File: src/rtl/alien_hit_detector.sv
// -----------------------------------------------------------------------------
// alien_hit_detector
//
// Sequential collision checker between the player bullet and the alien
// formation. On a frame_tick with a bullet in flight it latches the bullet
// position and walks the formation one alien per cycle, bottom row first and
// left to right within a row, so the lowest alien in the bullet's path wins.
// The first overlap with a live alien produces a single one-cycle hit pulse
// for that alien plus a bullet-consume pulse. If nothing matches, scan_done
// pulses once the last alien has been checked.
//
// Ports:
//   clk               system clock
//   rst               synchronous reset, active-high
//   frame_tick        one-cycle scan request
//   bullet_active     player bullet in flight (dropping it aborts a scan)
//   bullet_x/y        bullet top-left position (latched at scan start)
//   alive_matrix      live aliens [row][col] (sampled live during the scan)
//   alien_positions_x/y  alien top-left positions [row][col] (sampled live)
//   hit_signals       one-hot, one-cycle hit pulse [row][col]
//   bullet_hit        one-cycle pulse coincident with hit_signals
//   hit_row/hit_col   coordinates of the last hit, held until the next hit
//   busy              high while a scan or its outcome cycle is in progress
//   scan_done         one-cycle pulse when a scan completes without a hit
// -----------------------------------------------------------------------------
module alien_hit_detector #(
    parameter int NUM_ROWS = 3,
    parameter int NUM_COLS = 5,
    parameter int ALIEN_W  = 32,
    parameter int ALIEN_H  = 16,
    parameter int BULLET_W = 2,
    parameter int BULLET_H = 8,
    localparam int ROW_W   = (NUM_ROWS > 1) ? $clog2(NUM_ROWS) : 1,
    localparam int COL_W   = (NUM_COLS > 1) ? $clog2(NUM_COLS) : 1
) (
    input  logic                                     clk,
    input  logic                                     rst,
    input  logic                                     frame_tick,
    input  logic                                     bullet_active,
    input  logic [15:0]                              bullet_x,
    input  logic [15:0]                              bullet_y,
    input  logic [NUM_ROWS-1:0][NUM_COLS-1:0]        alive_matrix,
    input  logic [NUM_ROWS-1:0][NUM_COLS-1:0][15:0]  alien_positions_x,
    input  logic [NUM_ROWS-1:0][NUM_COLS-1:0][15:0]  alien_positions_y,
    output logic [NUM_ROWS-1:0][NUM_COLS-1:0]        hit_signals,
    output logic                                     bullet_hit,
    output logic [ROW_W-1:0]                         hit_row,
    output logic [COL_W-1:0]                         hit_col,
    output logic                                     busy,
    output logic                                     scan_done
);

    localparam logic [1:0] ST_IDLE = 2'd0;
    localparam logic [1:0] ST_SCAN = 2'd1;
    localparam logic [1:0] ST_HIT  = 2'd2;

    localparam logic [ROW_W-1:0] ROW_LAST = ROW_W'(NUM_ROWS - 1);
    localparam logic [COL_W-1:0] COL_LAST = COL_W'(NUM_COLS - 1);

    // Axis-aligned box overlap, evaluated in 17 bits so the edge sums never wrap.
    function automatic logic box_overlap(
        input logic [15:0] bx,
        input logic [15:0] by,
        input logic [15:0] ax,
        input logic [15:0] ay
    );
        logic [16:0] bx17;
        logic [16:0] by17;
        logic [16:0] ax17;
        logic [16:0] ay17;
        bx17 = {1'b0, bx};
        by17 = {1'b0, by};
        ax17 = {1'b0, ax};
        ay17 = {1'b0, ay};
        box_overlap = (bx17 < (ax17 + 17'(ALIEN_W)))  &&
                      ((bx17 + 17'(BULLET_W)) > ax17) &&
                      (by17 < (ay17 + 17'(ALIEN_H)))  &&
                      ((by17 + 17'(BULLET_H)) > ay17);
    endfunction

    // FSM, scan index and latched bullet position
    logic [1:0]       state_q, state_d;
    logic [ROW_W-1:0] row_q, row_d;
    logic [COL_W-1:0] col_q, col_d;
    logic [15:0]      bx_q, bx_d;
    logic [15:0]      by_q, by_d;
    // Set for the single cycle after the last alien missed: the scan is
    // finished but the FSM stays in SCAN so busy covers the scan_done cycle.
    logic             done_q, done_d;

    // Registered outputs
    logic [NUM_ROWS-1:0][NUM_COLS-1:0] hit_signals_q, hit_signals_d;
    logic                              bullet_hit_q, bullet_hit_d;
    logic [ROW_W-1:0]                  hit_row_q, hit_row_d;
    logic [COL_W-1:0]                  hit_col_q, hit_col_d;
    logic                              busy_q, busy_d;
    logic                              scan_done_q, scan_done_d;

    logic alive_cur_s;
    logic match_s;
    logic last_idx_s;

    // Current alien under test: alive flag and positions are taken live.
    always_comb begin
        alive_cur_s = alive_matrix[row_q][col_q];
        match_s     = alive_cur_s &&
                      box_overlap(bx_q, by_q,
                                  alien_positions_x[row_q][col_q],
                                  alien_positions_y[row_q][col_q]);
        last_idx_s  = (row_q == {ROW_W{1'b0}}) && (col_q == COL_LAST);
    end

    // Next-state logic for the scan FSM and all registered outputs.
    always_comb begin
        state_d       = state_q;
        row_d         = row_q;
        col_d         = col_q;
        bx_d          = bx_q;
        by_d          = by_q;
        done_d        = done_q;
        hit_signals_d = '0;
        bullet_hit_d  = 1'b0;
        hit_row_d     = hit_row_q;
        hit_col_d     = hit_col_q;
        scan_done_d   = 1'b0;

        case (state_q)
            ST_IDLE: begin
                if (frame_tick && bullet_active) begin
                    state_d = ST_SCAN;
                    row_d   = ROW_LAST;
                    col_d   = {COL_W{1'b0}};
                    bx_d    = bullet_x;
                    by_d    = bullet_y;
                    done_d  = 1'b0;
                end else begin
                    state_d = ST_IDLE;
                end
            end

            ST_SCAN: begin
                if (!bullet_active) begin
                    // Bullet vanished: abandon the scan silently.
                    state_d = ST_IDLE;
                    done_d  = 1'b0;
                end else if (done_q) begin
                    state_d = ST_IDLE;
                    done_d  = 1'b0;
                end else if (match_s) begin
                    state_d                     = ST_HIT;
                    hit_signals_d[row_q][col_q] = 1'b1;
                    bullet_hit_d                = 1'b1;
                    hit_row_d                   = row_q;
                    hit_col_d                   = col_q;
                end else if (last_idx_s) begin
                    done_d      = 1'b1;
                    scan_done_d = 1'b1;
                end else if (col_q == COL_LAST) begin
                    // Row finished: move one row up, restart at column 0.
                    row_d = row_q - ROW_W'(1);
                    col_d = {COL_W{1'b0}};
                end else begin
                    col_d = col_q + COL_W'(1);
                end
            end

            ST_HIT: begin
                state_d = ST_IDLE;
            end

            default: begin
                state_d = ST_IDLE;
                done_d  = 1'b0;
            end
        endcase

        busy_d = (state_d != ST_IDLE);
    end

    // State, index, bullet latch and output registers with synchronous reset.
    always_ff @(posedge clk) begin
        if (rst) begin
            state_q       <= ST_IDLE;
            row_q         <= {ROW_W{1'b0}};
            col_q         <= {COL_W{1'b0}};
            bx_q          <= 16'd0;
            by_q          <= 16'd0;
            done_q        <= 1'b0;
            hit_signals_q <= '0;
            bullet_hit_q  <= 1'b0;
            hit_row_q     <= {ROW_W{1'b0}};
            hit_col_q     <= {COL_W{1'b0}};
            busy_q        <= 1'b0;
            scan_done_q   <= 1'b0;
        end else begin
            state_q       <= state_d;
            row_q         <= row_d;
            col_q         <= col_d;
            bx_q          <= bx_d;
            by_q          <= by_d;
            done_q        <= done_d;
            hit_signals_q <= hit_signals_d;
            bullet_hit_q  <= bullet_hit_d;
            hit_row_q     <= hit_row_d;
            hit_col_q     <= hit_col_d;
            busy_q        <= busy_d;
            scan_done_q   <= scan_done_d;
        end
    end

    assign hit_signals = hit_signals_q;
    assign bullet_hit  = bullet_hit_q;
    assign hit_row     = hit_row_q;
    assign hit_col     = hit_col_q;
    assign busy        = busy_q;
    assign scan_done   = scan_done_q;

endmodule

File: config.mk
export PLATFORM = ihp-sg13g2
export DESIGN_NAME = alien_hit_detector
export DESIGN_NICKNAME = d
export VERILOG_FILES = /design/src/rtl/alien_hit_detector.sv
export SDC_FILE = /design/constraint.sdc
export NUM_CORES = 1
export LEC_CHECK = 0
export CORE_MARGIN = 20
export CORE_UTILIZATION = 40
export CTS_CLUSTER_SIZE = 4
export DETAILED_ROUTE_END_ITERATION = 10
export DONT_BUFFER_PORTS = 1
export MAX_ROUTING_LAYER = Metal4
export PLACE_DENSITY_LB_ADDON = 0.08
export SLEW_MARGIN = 20
export SYNTH_ARGS = -nofsm -noshare
export SYNTH_HDL_FRONTEND = slang
export SYNTH_SLANG_ARGS = --single-unit
File: constraint.sdc
create_clock -name clk -period 4.97 [get_ports clk]
set_input_delay 0.994 -clock clk [delete_from_list [all_inputs] [get_ports clk]]
set_output_delay 0.994 -clock clk [all_outputs]
set_load 0.01 [all_outputs]
File: ihp-sg13g2_excerpts/config.mk
# Excerpt of ihp-sg13g2/config.mk
# The design's config.mk overrides what is set with ?=.
export DONT_USE_CELLS += \
sg13g2_lgcp_1 \
sg13g2_sighold \
sg13g2_slgcp_1 \
sg13g2_dfrbp_2
export IO_PLACER_V ?= Metal2
export IO_PLACER_H ?= Metal3
export CORE_MARGIN ?= 17.5
export PLACE_DENSITY ?= 0.65
export MIN_ROUTING_LAYER    ?= Metal2
export MAX_ROUTING_LAYER    ?= Metal5
File: ihp-sg13g2_excerpts/tech.lef
# Excerpt of ihp-sg13g2/lef/sg13g2_tech.lef
LAYER Metal1
  TYPE ROUTING ;
  DIRECTION HORIZONTAL ;
  PITCH 0.42 ;
  WIDTH 0.16 ;
END Metal1
LAYER Metal2
  TYPE ROUTING ;
  DIRECTION VERTICAL ;
  PITCH 0.48 ;
  WIDTH 0.20 ;
END Metal2
LAYER Metal3
  TYPE ROUTING ;
  DIRECTION HORIZONTAL ;
  PITCH 0.42 ;
  WIDTH 0.20 ;
END Metal3
LAYER Metal4
  TYPE ROUTING ;
  DIRECTION VERTICAL ;
  PITCH 0.48 ;
  WIDTH 0.20 ;
END Metal4
LAYER Metal5
  TYPE ROUTING ;
  DIRECTION HORIZONTAL ;
  PITCH 0.42 ;
  WIDTH 0.20 ;
END Metal5
# Excerpt of ihp-sg13g2/lef/sg13g2_stdcell.lef
SITE CoreSite
  CLASS CORE ;
  SIZE 0.48 BY 3.78 ;
END CoreSite
File: ihp-sg13g2_excerpts/setRC.tcl
# Excerpt of ihp-sg13g2/setRC.tcl
# kohm/um and pF/um, for estimates until the routed wires are extracted.
set_layer_rc -layer Metal2 -resistance 2.53519E-03 -capacitance 1.69121E-04
set_layer_rc -layer Metal3 -resistance 1.54329E-03 -capacitance 1.82832E-04
set_layer_rc -layer Metal4 -resistance 6.31424E-04 -capacitance 1.66454E-04
set_layer_rc -layer Metal5 -resistance 6.84051E-04 -capacitance 8.57431E-05
set_wire_rc -signal -resistance 2.07259E-03 -capacitance 1.73072E-04
set_wire_rc -clock -resistance 2.48603E-03 -capacitance 1.44812E-04
File: ihp-sg13g2_excerpts/cells.lib
/* Excerpt of the cell library that the flow read, with its values unchanged. Cells: for some kinds
   of gate, the type with the most total area after synthesis of the first run. It also covers part
   of the worst setup path after layout of the first run. Some of that path's arcs have their delay
   table, in full. The other tables are samples, cut to their first index points. Other cells,
   attributes and tables are omitted. */
/* ihp-sg13g2/lib/sg13g2_stdcell_typ_1p20V_25C.lib */
library (sg13g2_stdcell_typ_1p20V_25C) {
  delay_model : table_lookup;
  capacitive_load_unit (1,pf);
  leakage_power_unit : "1pW";
  time_unit : "1ns";
  voltage_unit : "1V";
  input_threshold_pct_fall : 50;
  input_threshold_pct_rise : 50;
  nom_temperature : 25;
  nom_voltage : 1.2;
  output_threshold_pct_fall : 50;
  output_threshold_pct_rise : 50;
  slew_lower_threshold_pct_fall : 20;
  slew_lower_threshold_pct_rise : 20;
  slew_upper_threshold_pct_fall : 80;
  slew_upper_threshold_pct_rise : 80;
  operating_conditions (sg13g2_stdcell_typ_1p20V_25C) {
    process : 1;
    temperature : 25;
    voltage : 1.2;
  }
  lu_table_template (TIMING_DELAY_7x7ds1) {
    variable_1 : input_net_transition;
    variable_2 : total_output_net_capacitance;
  }
  power_lut_template (passive_POWER_7x1ds1) {
    variable_1 : input_transition_time;
  }
  cell (sg13g2_and4_1) {
    area : 14.5152;
    cell_leakage_power : 151.909;
    pin (X) {
      direction : "output";
      function : "(A*B*C*D)";
    }
    pin (A) {
      direction : "input";
      capacitance : 0.00236977;
      rise_capacitance : 0.0023564;
      fall_capacitance : 0.00238314;
    }
    pin (B) {
      direction : "input";
      capacitance : 0.00249579;
      rise_capacitance : 0.00253026;
      fall_capacitance : 0.00246131;
    }
    pin (C) {
      direction : "input";
      capacitance : 0.00249119;
      rise_capacitance : 0.00253497;
      fall_capacitance : 0.00244741;
    }
    pin (D) {
      direction : "input";
      capacitance : 0.00249915;
      rise_capacitance : 0.00255237;
      fall_capacitance : 0.00244592;
    }
  }
  cell (sg13g2_dfrbpq_1) {
    area : 48.9888;
    cell_leakage_power : 510.516;
    pin (Q) {
      direction : "output";
      function : "IQ";
    }
    pin (CLK) {
      direction : "input";
      capacitance : 0.00276968;
      rise_capacitance : 0.00296935;
      fall_capacitance : 0.00253673;
      internal_power () {
        rise_power (passive_POWER_7x1ds1) {
          index_1 ("0.0186, 0.0966, 0.174");
          values ( \
            "0.0110468, 0.0106605, 0.0106869" \
          );
        }
      }
    }
    pin (D) {
      direction : "input";
      capacitance : 0.00141962;
      rise_capacitance : 0.00140953;
      fall_capacitance : 0.00142972;
    }
    pin (RESET_B) {
      direction : "input";
      capacitance : 0.00508666;
      rise_capacitance : 0.00509659;
      fall_capacitance : 0.00507838;
    }
    ff (IQ,IQN) {
      clear : "RESET_B'";
      clocked_on : "CLK";
      next_state : "D";
    }
  }
  cell (sg13g2_mux2_1) {
    area : 18.144;
    cell_leakage_power : 246.339;
    pin (X) {
      direction : "output";
      function : "(!S*A0)+(S*A1)";
    }
    pin (A0) {
      direction : "input";
      capacitance : 0.00278055;
      rise_capacitance : 0.00282301;
      fall_capacitance : 0.00273808;
    }
    pin (A1) {
      direction : "input";
      capacitance : 0.00288461;
      rise_capacitance : 0.0029269;
      fall_capacitance : 0.00284232;
    }
    pin (S) {
      direction : "input";
      capacitance : 0.00505031;
      rise_capacitance : 0.00509659;
      fall_capacitance : 0.00500403;
    }
  }
  cell (sg13g2_nand4_1) {
    area : 10.8864;
    pin (Y) {
      direction : "output";
      function : "!(A*B*C*D)";
      timing () {
        related_pin : "D";
        timing_sense : negative_unate;
        timing_type : combinational;
        cell_fall (TIMING_DELAY_7x7ds1) {
          index_1 ("0.0186, 0.0966, 0.174, 0.3294, 0.6408, 1.263, 2.5074");
          index_2 ("0.001, 0.0234, 0.039, 0.0648, 0.108, 0.18, 0.3");
          values ( \
            "0.0829563, 0.26089, 0.383439, 0.585524, 0.924268, 1.4886, 2.429", \
            "0.108794, 0.289985, 0.412895, 0.615797, 0.954387, 1.51909, 2.45905", \
            "0.1265, 0.313436, 0.436884, 0.639755, 0.978807, 1.54337, 2.48389", \
            "0.15249, 0.354015, 0.480567, 0.684932, 1.02435, 1.58912, 2.53059", \
            "0.187634, 0.422377, 0.557601, 0.77073, 1.11463, 1.68012, 2.62139", \
            "0.228723, 0.531543, 0.685669, 0.918641, 1.28188, 1.86062, 2.80524", \
            "0.284925, 0.693449, 0.885356, 1.15815, 1.56272, 2.18255, 3.1595" \
          );
        }
      }
    }
    pin (A) {
      direction : "input";
      capacitance : 0.00287103;
      rise_capacitance : 0.00290247;
      fall_capacitance : 0.00283958;
    }
    pin (B) {
      direction : "input";
      capacitance : 0.00301034;
      rise_capacitance : 0.00310698;
      fall_capacitance : 0.00291369;
    }
    pin (C) {
      direction : "input";
      capacitance : 0.00302907;
      rise_capacitance : 0.00313842;
      fall_capacitance : 0.00291972;
    }
    pin (D) {
      direction : "input";
      capacitance : 0.00299934;
      rise_capacitance : 0.00312127;
      fall_capacitance : 0.00287742;
    }
  }
  cell (sg13g2_nor4_2) {
    area : 21.7728;
    pin (Y) {
      direction : "output";
      function : "!(A+B+C+D)";
      timing () {
        related_pin : "C";
        timing_sense : negative_unate;
        timing_type : combinational;
        cell_rise (TIMING_DELAY_7x7ds1) {
          index_1 ("0.0186, 0.0966, 0.174, 0.3294, 0.6408, 1.263, 2.5074");
          index_2 ("0.001, 0.0468, 0.078, 0.1296, 0.216, 0.36, 0.6");
          values ( \
            "0.0914896, 0.366506, 0.550948, 0.855455, 1.36546, 2.2153, 3.6316", \
            "0.115165, 0.392629, 0.577629, 0.883228, 1.39341, 2.24354, 3.6603", \
            "0.13108, 0.416917, 0.602156, 0.908036, 1.41844, 2.26848, 3.6865", \
            "0.153907, 0.466131, 0.653109, 0.959166, 1.47017, 2.32141, 3.73868", \
            "0.184139, 0.555214, 0.753106, 1.06475, 1.57717, 2.42881, 3.84633", \
            "0.230443, 0.693614, 0.92144, 1.25852, 1.78741, 2.64101, 4.05772", \
            "0.308915, 0.898428, 1.17894, 1.57503, 2.16212, 3.05847, 4.48963" \
          );
        }
      }
    }
    pin (A) {
      direction : "input";
      capacitance : 0.00575888;
      rise_capacitance : 0.00569235;
      fall_capacitance : 0.0058254;
    }
    pin (B) {
      direction : "input";
      capacitance : 0.00571716;
      rise_capacitance : 0.00569981;
      fall_capacitance : 0.0057345;
    }
    pin (C) {
      direction : "input";
      capacitance : 0.00567206;
      rise_capacitance : 0.00570015;
      fall_capacitance : 0.00564397;
    }
    pin (D) {
      direction : "input";
      capacitance : 0.00553397;
      rise_capacitance : 0.00571868;
      fall_capacitance : 0.00534926;
    }
  }
}
; After elaboration in Yosys (flattened, before gate mapping)
; Index checks and enable logic that the tools add are counted.
[word_totals]
reg_bits = 63
output_inout_bits = 23
in_bits = 531
word_cells = 104
[op_classes]
n_eq_ne = 9
n_bitwise = 5
n_reduce_logical = 20
magnitude_cmp = 8
add_sub_neg = 6
n_mux = 42
[op_table]
columns = operator, count
row1 = $bmux 80 s2, 2
row2 = $mux 80, 2
row3 = $bmux 16 s3, 2
row4 = $gt 17x16->1, 2
row5 = $lt 16x17->1, 2
row6 = $mux 16, 2
row7 = $mux 2, 9
row8 = $mux 3, 6
row9 = $add 16x2->17 const B, 1
row10 = $add 16x4->17 const B, 1
row11 = $add 16x5->17 const B, 1
row12 = $add 16x6->17 const B, 1
row13 = $ne 2x2->1 const B, 6
row14 = $bmux 5 s2, 1
row15 = $demux 5 s2, 1
row16 = $mux 5, 2
row17 = $mux 1, 9
row18 = $logic_and 1x1->1, 8
row19 = $pmux 2 s2, 2
row20 = $reduce_and 7->1, 1
row21 = $pmux 3 s2, 1
row22 = $reduce_and 6->1, 1
row23 = $not 1->1, 5
row24 = $reduce_or 5->1, 1
row25 = other kinds (18), 21

; Longest topological paths before layout
; Gate-level depths: netlist of the first run.
[depth]
ltp_word = 15
mapped_depth = 22
ltp_nobuf = 13

; Least setup slack after synthesis of the first run
; No wires, ideal clock.
[synth_path]
path_kind = input to register
startpoint = input port alien_positions_x[25] (netlist name)
endpoint = register hit_signals_q (netlist bit hit_signals[3])
t_required_ns = 4.844
setup_time_ns = 0.126
n_path_buf = 5
setup_slack_ns = 2.023
cell_stages = 18
arrival_time_ns = 2.821
cell_sequence = mux2_1 > mux2_1 > a221oi_1 > and4_1 > buf_2 > nor2_1 > buf_2 > and4_1 > buf_2 > xnor2_1 > a22oi_1 > a221oi_1 > a221oi_1 > nor4_2 > nand2_2 > buf_8 > buf_16 > nor3_2
[synth_via]
elab_chain_len = 12
elab_cells_between_ends = 13
classes_between = add/sub: 1 / order compare: 2 / mux: 4 / bitwise: 1 / reduce/logical: 5
[synth_rtl]
columns = element, line_no
row1 = "start, declared", 43  ; input logic [NUM_ROWS-1:0][NUM_COLS-1:0][15:0] alien_positions_x,
row2 = $bmux 80 s2 (*), 108  ; alien_positions_x[row_q][col_q],
row3 = $mux 80 (implied by the code) (*), 108
row4 = $bmux 16 s3 (*), 108
row5 = $mux 16 (implied by the code) (*), 108
row6 = $add 16x6->17, 75  ; box_overlap = (bx17 < (ax17 + 17'(ALIEN_W))) &&
row7 = $lt 16x17->1, 75
row8 = $logic_and 1x1->1 (*), 75
row9 = $logic_and 1x1->1 (*), 76  ; ((bx17 + 17'(BULLET_W)) > ax17) &&
row10 = $logic_and 1x1->1 (*), 77  ; (by17 < (ay17 + 17'(ALIEN_H))) &&
row11 = $logic_and 1x1->1 (*), 106  ; match_s = alive_cur_s &&
row12 = $not 1->1 (no source line) (*), --
row13 = $reduce_or 5->1 (no source line) (*), --
row14 = "end signal, assigned", 202  ; hit_signals_q <= hit_signals_d;
row15 = "end, declared", 92  ; logic [NUM_ROWS-1:0][NUM_COLS-1:0] hit_signals_q, hit_signals_d;
; Mark *: on every way between the ends. The rest lies on a longest branch, timed or not. The select of a mux whose other input is x is not followed.
; A chain may end at the register's enable or synchronous reset.

; Worst setup path after layout of the first run
[layout_path]
startpoint = register col_q[1]
endpoint = register hit_signals_q (netlist bit hit_signals[11])
[layout_via]
elab_chain_len = 10
elab_cells_between_ends = 25
classes_between = add/sub: 2 / order compare: 6 / mux: 10 / bitwise: 1 / reduce/logical: 6
[layout_rtl]
columns = element, line_no
row1 = "start, declared", 84  ; logic [COL_W-1:0] col_q, col_d;
row2 = "start signal, assigned", 185  ; col_q <= {COL_W{1'b0}};
row3 = "start signal, assigned", 198  ; col_q <= col_d;
row4 = $bmux 16 s3, 108
row5 = $mux 16 (implied by the code), 108
row6 = $add 16x6->17, 75
row7 = $lt 16x17->1, 75
row8 = $logic_and 1x1->1, 75
row9 = $logic_and 1x1->1, 76
row10 = $logic_and 1x1->1, 77
row11 = $logic_and 1x1->1, 106
row12 = $not 1->1 (no source line), --
row13 = $reduce_or 5->1 (no source line), --
; Parallel ways exist; a longest one is shown, timed or not. The select of a mux whose other input is x is not followed.

; Cells and area after synthesis of the first run, for the excerpt's cell types
[synth_cells_by_type]
columns = lib_cell, count, total_area_um2
row1 = dfrbpq_1, 63, 3086.3
row2 = and4_1, 103, 1495.1
row3 = mux2_1, 62, 1124.9
row4 = nand4_1, 77, 838.3
row5 = nor4_2, 5, 108.9
row6 = types not in the excerpt (32), 1307, 13499.1
row7 = total, 1617, 20152.5

; Slew, load and delay along the final worst setup path of the first run
; Loads are pin plus wire capacitance. Wire resistance can move a delay away from a plain table lookup.
[layout_launch]
path_kind = register to register
launch_clk_at_ns = 0.3120
[layout_arcs]
columns = lib_cell, pins, edge_in_out, input_wire_delay_ns, in_slew_ns, load_cap_pF, cell_delay_ns
row1 = dfrbpq_1, CLK -> Q, rise -> fall, 0.0000, 0.0305, 0.0091, 0.1799
row2 = buf_1, A -> X, fall -> fall, 0.0001, 0.0368, 0.0646, 0.2059
row3 = nand2b_1, A_N -> Y, fall -> fall, 0.0028, 0.2037, 0.0383, 0.2780
row4 = nor3_1, C -> Y, fall -> rise, 0.0009, 0.2316, 0.0877, 0.9005
row5 = a221oi_1, A2 -> Y, rise -> fall, 0.0036, 1.0963, 0.0070, 0.3080
row6 = and4_1, B -> X, fall -> fall, 0.0000, 0.2278, 0.0588, 0.2834
row7 = nor3_2, B -> Y, fall -> rise, 0.0019, 0.1888, 0.0300, 0.2472
row8 = buf_1, A -> X, rise -> rise, 0.0005, 0.2269, 0.0233, 0.1811
row9 = and4_1, A -> X, rise -> rise, 0.0003, 0.1025, 0.0190, 0.2130
row10 = a21oi_1, A1 -> Y, rise -> fall, 0.0002, 0.1054, 0.0070, 0.1002
row11 = a221oi_1, A2 -> Y, fall -> rise, 0.0001, 0.0727, 0.0061, 0.1852
row12 = nand4_1, D -> Y, rise -> fall, 0.0001, 0.1439, 0.0096, 0.1905
row13 = nor4_2, C -> Y, fall -> rise, 0.0001, 0.1521, 0.0390, 0.3613
row14 = nand2_2, A -> Y, rise -> fall, 0.0015, 0.3761, 0.0326, 0.2138
row15 = buf_1, A -> X, fall -> fall, 0.0007, 0.1758, 0.0488, 0.2203
row16 = nor3_1, C -> Y, fall -> rise, 0.0008, 0.1562, 0.0023, 0.1055
[layout_capture]
arrival_time_ns = 4.4995
t_required_ns = 5.1460
setup_slack_ns = 0.6465

==> metrics, run 1 <==
status=complete, but fails checks; failing checks=max-fanout violations; worst skew pair latency=0.31 ns; sequential area share after synthesis=15.31%; cell area power density=94.80 nW/um^2; hold_buf cts=0; f_max=231.3 MHz; setup tns final=0 ns; Max transition margin=56.28%; FF-to-FF Start=col_q[1]; gpl congestion=0.8249; unrepaired setup endpoints after global routing=false; #FFs+latches synth=63; cts bufs inserted=17; pins over their fanout limit=1; most used cell, CP=buf_1; initial DRC count=1407; I/O pin cnt=554; vias=13.63k; DR pass1 iterations=5; Final min period=4.323 ns; most frequent cells in the layout=buf_1, nand2_1, and4_1; Area Growth Syn to Fin=-2.682%; initial antenna violation count=0; Detail Placement HPWL=76110 um; htree depth=4; routed len/inst=53.80 um; reg2reg end=hit_signals[11]; Peak VDD IR=5899 uV; CTS clk-pin slew, worst paths=0.03 ns; critical path capture point type=flop; syn_area_per_cell=12.47 sq um; vias in the first global route=12.81k; max-cap violations=0; Worst path max stage delay=0.90 ns; global-route usage over all layers=21.93%; flop2flop setup slack=0.65 ns; Fin Hold WS=0.3005 ns; post-CTS repair timing setup buffer count=0; Filler cells=3321; Mapped Area=20160 sq um; CTS tree=done; Hold Path End=by_q[0]; die area=69950 sq um; row count=58; first-pass GRT wire length=117400 um; fin. max-slew vios=0; share of layout cells above drive strength 1=3.438%; initial core utilization=41.01%; clk root buf=buf_8; Slowest-stage cell, CP=nor3_1; Tap Cells=0; Most used DFF post-synth=dfrbpq_1; Hold Path Stages=2; Syn Inst Count=1617; Die Y=264.5 um; drc violations=0; YS warnings=1; post-route cell area=19620 sq um; most common cell after layout, fill and taps aside=buf_1; post-cts sizing count=0; Die X=264.5 um; Cell Chain, Critical Path=buf_1 > nand2b_1 > nor3_1 > a221oi_1 > and4_1 > nor3_2 > buf_1 > and4_1 > a21oi_1 > a221oi_1 > nand4_1 > nor4_2 > nand2_2 > buf_1 > nor3_1; Post-DP Area=18860 sq um; startpoint class of the critical path=flop; hold_sp=by_q[0]; final net count=2161; Synth cell types=37; Vias/cell=8.368; total gr overflow=0; Reg2Reg Depth=15; skew final=0.02174 ns; CP max FO=8; ant diodes=0; Leakage=1884 nW; largest net degree at the start of global routing=47; area of the core=49140 sq um; TritonCTS Sinks=63; Setup-failing EPs final=0; Post-Route WL=87640 um; CP required=5.15 ns; Worst EP arrival=4.50 ns; antenna viol nets, final=0; clock buffer depth=2; IO Port Bufs=0; period utilisation layout=86.99%; Slew @ Worst Pin=1.096 ns; final hold vios=0; worst hold path class=flop to flop; WS Path Type=flop to flop
[stage by stage]
step / setup WS (ns) / utilization (%) / instances / total power [mW]
after detailed placement: 0.7927 / 38.38 / 1611 / 1.153
after global routing: 0.4785 / 39.91 / 1629 / 1.934
after floorplan: 2.023 / - / 1679 / 1.085
after CTS: 0.7840 / 39.91 / 1629 / 1.852
final: 0.6465 / 39.91 / 1629 / 1.860
after global placement: 0.8810 / 38.38 / 1611 / 1.153
[registers in the layout (all words and copies together), names as in the netlist]
name and count:
bx_q 16, by_q 16, hit_signals 15, col_q 3, hit_col 3, hit_row 2, row_q 2, state_q 2
bullet_hit 1, busy 1, done_q 1, scan_done 1
[routing by layer]
layer	GRT usage, %	up-vias	wire length [um]
Metal5	-	-	0
Metal4	1.647	0	7094
Metal3	26.02	841	40810
Metal2	37.02	6817	39730
Metal1	-	5973	-
[cells in the mapped netlist, types with 3 or more instances]
cell type	instances	area share (%)
or4_1	15	1.1
a21o_1	14	0.88
inv_1	54	1.5
nand4_1	77	4.2
buf_16	10	2.3
a22oi_1	98	5.3
or2_1	14	0.63
buf_8	28	3.3
o21ai_1	87	3.9
and4_1	103	7.4
xor2_1	5	0.36
or3_1	12	0.76
nor2_2	9	0.49
nor2b_1	19	0.86
buf_1	80	2.9
nor3_2	13	1.1
nand3_1	97	4.4
buf_2	69	3.1
nor4_1	38	2.1
nand2b_1	30	1.4
dfrbpq_1	63	15
nor2_1	80	2.9
and2_1	31	1.4
nand2_1	136	4.9
a21oi_1	94	4.2
mux2_1	62	5.6
and3_1	84	5.3
nor4_2	5	0.54
xnor2_1	28	2.0
a221oi_1	52	3.7
buf_4	42	3.0
nor3_1	40	1.8
nand2_2	3	0.16
nand3b_1	21	1.3
[critical path: cells and delay by family, from the launching register on]
kind,cells,cell delay (ns)
DFF,1,0.18
AOI/OAI and AO/OA,3,0.60
and+or+nand+nor,9,2.79
buffers and inverters,3,0.61
[worst max path at each step]
stage,cells past startpoint,endpoint,slack [ns],from
6_report,15,hit_signals[11],0.65,col_q[1]
5_1_grt,15,hit_signals[11],0.48,col_q[1]
4_1_cts,15,hit_signals[11],0.78,col_q[1]
3_5_place_dp,15,hit_signals[11],0.79,col_q[1]
3_3_place_gp,15,hit_signals[11],0.88,col_q[1]
2_1_floorplan,18,hit_signals[3],2.02,alien_positions_x[25]
[cells by family after synthesis]
family                 count (synthesis)  synth area share (%)
AO/OA/AOI/OAI                        345                 18.05
other                                  1               0.03601
AND/OR/NAND/NOR                      828                 42.57
flip-flops                            63                 15.31
multiplexers                          62                 5.582
buffers and inverters                285                 16.07
XOR/XNOR                              33                 2.377
[area by class of cell]
cell class              instances  area [sq um]  area share [%]
repair buffers                161          1185           6.040
inverters                      56         308.4           1.572
tie cells                      63         457.2           2.331
multi-input cells            1268         13820           70.47
clock buffers                  17         749.3           3.820
flip-flops and latches         63          3086           15.73
clock inverters                 1         5.443         0.02775
[power by group]
group	internal, mW	switching (mW)	total [mW]
logic	0.160	0.284	0.444
registers	0.703	0.0128	0.716
clock network	0.482	0.215	0.699
Power figures use the tool's default switching activity.
==> run 2, diff against run 1 <==
Settings changed: CORE_UTILIZATION 40 to 69, CTS_BUF_LIST set to sg13g2_buf_16, GPL_TIMING_DRIVEN set to 0.
==> metrics, run 2 (synthesis results as in run 1) <==
Metal3 Track Usage GR=42.22%; critical path capture point type=flop; worst skew pair latency=0.23 ns; Worst EP arrival=5.03 ns; final hold vios=0; Leakage=517.2 nW; cell area power density=87.32 nW/um^2; ant diodes=0; GR Metal4 Demand/Resource=4.780%; largest net degree at the start of global routing=17; Filler cells=1313; Tap Cells=0; gpl congestion=0.9902; period utilisation layout=99.58%; f_max=202.1 MHz; die area=44490 sq um; WS Path Type=flop to flop; skew final=0.02532 ns; fin. max-slew vios=0; startpoint class of the critical path=flop; Reg2Reg Depth=30; GR peak layer=Metal2; flop2flop setup slack=0.02 ns; Final min period=4.949 ns; DR pass1 iterations=10; utilization after layout=78.67%; initial antenna violation count=0; hold_buf cts=0; Area Growth Syn to Fin=10.62%; Slowest-stage cell, CP=nor4_2; worst hold path class=flop to flop; total gr overflow=0; clock buffer depth=2; Setup-failing EPs final=0; TritonCTS Sinks=63; CP max FO=8; Worst path max stage delay=0.27 ns; setup tns final=0 ns; first-pass GRT wire length=123500 um; reg2reg end=hit_signals[9]; GRT Metal2 Usage=58.26%; Worst Path Buf+Inv=18; CTS tree=done; final net count=2354; Post-Route WL=90350 um; max-cap violations=0; status=complete, but fails checks; hold_sp=by_q[2]; global-route usage over all layers=35.71%; CTS clk-pin slew, worst paths=0.02 ns; most common cell after layout, fill and taps aside=buf_1; vias in the first global route=13.72k; htree depth=4; I/O pin cnt=554; cts bufs inserted=17; Peak VDD IR=6823 uV; area of the core=28340 sq um; most frequent cells in the layout=buf_1, nand2_1, and4_1; FF-to-FF Start=row_q[1]; Slew @ Worst Pin=0.6261 ns; Worst path top cell family by delay=buffers and inverters; initial core utilization=71.12%; share of layout cells above drive strength 1=11.14%; row count=44; initial DRC count=2884; unrepaired setup endpoints after global routing=false; Hold Path Stages=2; IO Port Bufs=0; Detail Placement HPWL=76670 um; vias=15.97k; antenna viol nets, final=0; Die X=210.9 um; failing checks=max-fanout violations; routed len/inst=49.59 um; Max transition margin=75.03%; Vias/cell=8.767; Hold Path End=by_q[2]; clk root buf=buf_16; Die Y=210.9 um; pins over their fanout limit=1; drc violations=0; CP required=5.05 ns
==> run 2: changes by cell type in the layout (fill, tap and decap cells not counted), sizes merged <==
| cell | change |
|---|---|
| buf | +193 |
==> run 2: cell type report <==
class / count / area, sq um / area share (%)
inverter: 56 / 308.4 / 1.383
multi-input combinational: 1268 / 13820 / 62.00
sequential: 63 / 3086 / 13.84
timing repair buffer: 125 / 914.5 / 4.101
tie: 63 / 457.2 / 2.051
buffer: 229 / 2930 / 13.14
clock buffer: 17 / 771.1 / 3.458
clock inverter: 1 / 5.443 / 0.02441
==> run 2: routing by layer <==
| metal | wire length, um | part of all wire, % |
|---|---|---|
| Metal4 | 16200 | 18 |
| Metal2 | 32260 | 36 |
| Metal3 | 41890 | 46 |
| Metal5 | 0 | 0 |
==> run 2: worst max-delay path by stage <==
stage | from | endpoint | cells after the start
6_report | row_q[1] | hit_signals[9] | 30
3_3_place_gp | alien_positions_x[114] | hit_signals[9] | 15
4_1_cts | row_q[1] | hit_signals[9] | 30
2_1_floorplan | alien_positions_x[25] | hit_signals[3] | 18
3_5_place_dp | row_q[1] | hit_signals[9] | 30
5_1_grt | row_q[1] | hit_row[0] | 30
==> run 2: per-stage QoR <==
stage / hold WS, ns / setup slack, ns / total power, mW / instances / instance area, sq um
final: 0.3207 / 0.02088 / 1.947 / 1822 / 22300
after global routing: 0.3388 / 0.01419 / 1.996 / 1822 / 22300
after CTS: 0.3242 / 0.1100 / 1.918 / 1821 / 22290
after detailed placement: 0.2971 / -0.1227 / 1.225 / 1803 / 21510
after global placement: 0.2914 / 1.479 / 1.192 / 1679 / 20610
after floorplan: 0.2753 / 2.023 / 1.085 / 1679 / 20610
==> run 2: power breakdown <==
group,total [mW],switching [mW],internal (mW)
Clock,0.692,0.199,0.493
Combinational,0.548,0.331,0.217
Sequential,0.707,0.00359,0.704
==> run 2: worst reg2reg max path: cells and delay by family, from the launching register on <==
family / cells / stage delay, ns
muxes: 1 / 0.21
AOI/OAI and AO/OA: 5 / 0.55
DFF: 1 / 0.19
buffers and inverters: 18 / 2.81
and+or+nand+nor: 6 / 1.06
==> run 2: what timing repair did <==
action / in CTS / in global routing
pin swaps: 0 / 1
setup endpoints to repair: 13 / 16
resized for setup: 2 / 1
setup buffers: 0 / 1
==> run 3, diff against run 2 <==
Settings changed: ABC_AREA set to 1.
==> metrics, run 3 <==
Die X=189.2 um; most common cell after layout, fill and taps aside=nand2_1; total gr overflow=0; Post-Route WL=68180 um; Vias/cell=7.406; vias=11.98k; skew final=0.01060 ns; Post-Layout Cell Count=1618; first-pass GRT wire length=92960 um; WS Path Type=flop to flop; die area=35790 sq um; largest net degree at the start of global routing=17; initial antenna violation count=0; Area Growth Syn to Fin=11.16%; cell area power density=119.5 nW/um^2; most used cell, CP=nand2_1; synth top area cells=dfrbpq_1, nand2_1, nor2_1; worst skew pair latency=0.22 ns; Synth top cells by count=nand2_1, nor2_1, inv_1, o21ai_1, a22oi_1; Slew @ Worst Pin=0.4976 ns; clk root buf=buf_16; ant diodes=0; fin. max-slew vios=0; CP max FO=8; startpoint class of the critical path=flop; routed len/inst=42.14 um; Leakage=365.9 nW; Seq pwr share=35.5%; sequential area share after synthesis=20.11%; TritonCTS Sinks=63; gpl congestion=0.8623; f_max=221.3 MHz; CTS tree=done; Slowest-stage cell, CP=buf_1; Worst EP arrival=4.61 ns; critical path capture point type=flop; cts bufs inserted=17; Synth cell types=34; htree depth=4; Peak VDD IR=6127 uV; Max transition margin=80.15%; initial core utilization=71.83%; sw frac=29.99%; drc violations=0; most frequent cells in the layout=nand2_1, nor2_1, inv_1; syn_area_per_cell=10.44 sq um; period utilisation layout=90.93%; YS warnings=1; top-count cell post-synth=nand2_1; hold_buf cts=0; Detail Placement HPWL=58380 um; Sw Pwr=0.6119 mW; pins over their fanout limit=1; Most used DFF post-synth=dfrbpq_1; I/O pin cnt=554; Gate power share=30.6%; CP required=5.06 ns; Syn Inst Count=1471; DR pass1 iterations=7; global-route usage over all layers=33.84%; Metal2 wire length=27660 um; initial DRC count=1572; status=complete, but fails checks; #FFs+latches synth=63; IO Port Bufs=0; worst hold path class=flop to flop; post-route cell area=17070 sq um; Mapped Area=15350 sq um; antenna viol nets, final=0; area leader, netlist=dfrbpq_1; internal power=1.428 mW; Synth top area share=20.11%; vias in the first global route=10.57k; max-cap violations=0; share of layout cells above drive strength 1=8.962%; placed cells=1600; row count=38; clock group share of total power=33.9%; Die Y=189.2 um; Final min period=4.519 ns; final hold vios=0; DR WL Metal3=31700 um; Metal4 WL=8820 um; area of the core=21370 sq um; unrepaired setup endpoints after global routing=false; setup tns final=0 ns; failing checks=max-fanout violations; CTS clk-pin slew, worst paths=0.02 ns; post-cts sizing count=0; Tap Cells=0; Worst path max stage delay=0.29 ns; clock buffer depth=2; final net count=2150; post-CTS repair timing setup buffer count=0; Setup-failing EPs final=0; Post-DP Area=16290 sq um
==> run 3: per-layer routing <==
layer   share of wire [%]  global-route usage, %  vias up
Metal2                 41                  56.96     5488
Metal5                  0                      -        -
Metal1                  -                      -     5132
Metal3                 46                  40.71     1363
Metal4                 13                  1.815        0
==> run 3: metrics by stage <==
stage | hold slack [ns] | power, mW | util [%] | worst slack [ns]
2_1_floorplan | 0.2756 | 1.160 | - | 2.052
6_report | 0.3173 | 2.040 | 79.85 | 0.4510
3_5_place_dp | 0.3057 | 1.314 | 76.21 | 0.7300
5_1_grt | 0.3336 | 2.100 | 79.85 | 0.3183
4_1_cts | 0.3182 | 2.006 | 79.85 | 0.6606
3_3_place_gp | 0.2946 | 1.274 | 73.94 | 1.651
==> run 3: area by class of cell <==
| class | instances | area (sq um) |
|---|---|---|
| multi-input combinational | 1196 | 10550 |
| buffer | 80 | 968.9 |
| fill | 1018 | 4307 |
| inverter | 131 | 736.6 |
| tie | 63 | 457.2 |
| sequential | 63 | 3086 |
| timing repair buffer | 67 | 486.3 |
| clock inverter | 1 | 5.443 |
| clock buffer | 17 | 771.1 |
==> run 3: worst paths after layout <==
kind | slack, ns | cells past startpoint | to | start
hold reg to reg | 0.32 | 2 | by_q[1] | by_q[1]
setup / recovery | 0.45 | 33 | hit_signals[14] | col_q[1]
setup reg to reg | 0.45 | 33 | hit_signals[14] | col_q[1]
hold / removal | 0.32 | 2 | by_q[1] | by_q[1]
==> run 3: cells by family (layout without fill, tap and decap cells) <==
group	Yosys count	after routing	synth area share, %
simple gates	862	862	45.85
compound gates	297	297	19.39
buf+inv	211	296	11.11
flops	63	63	20.11
xor+xnor	37	37	3.499
other cells	1	63	0.04728
==> run 3: power groups by stage <==
| stage | clock network (mW) | registers (mW) | logic, mW |
|---|---|---|---|
| floorplan | 0 | 0.726 | 0.434 |
| global placement | 0 | 0.728 | 0.547 |
| detailed placement | 0 | 0.728 | 0.586 |
| CTS | 0.688 | 0.723 | 0.594 |
| global route | 0.705 | 0.724 | 0.670 |
| finish | 0.692 | 0.724 | 0.625 |
==> run 3: critical path, delay by kind of cell, from the launching register on <==
kind,cells,cell delay (ns)
AND/OR/NAND/NOR,20,2.09
AO/OA/AOI/OAI,1,0.10
buffers and inverters,12,2.01
flip-flops,1,0.18
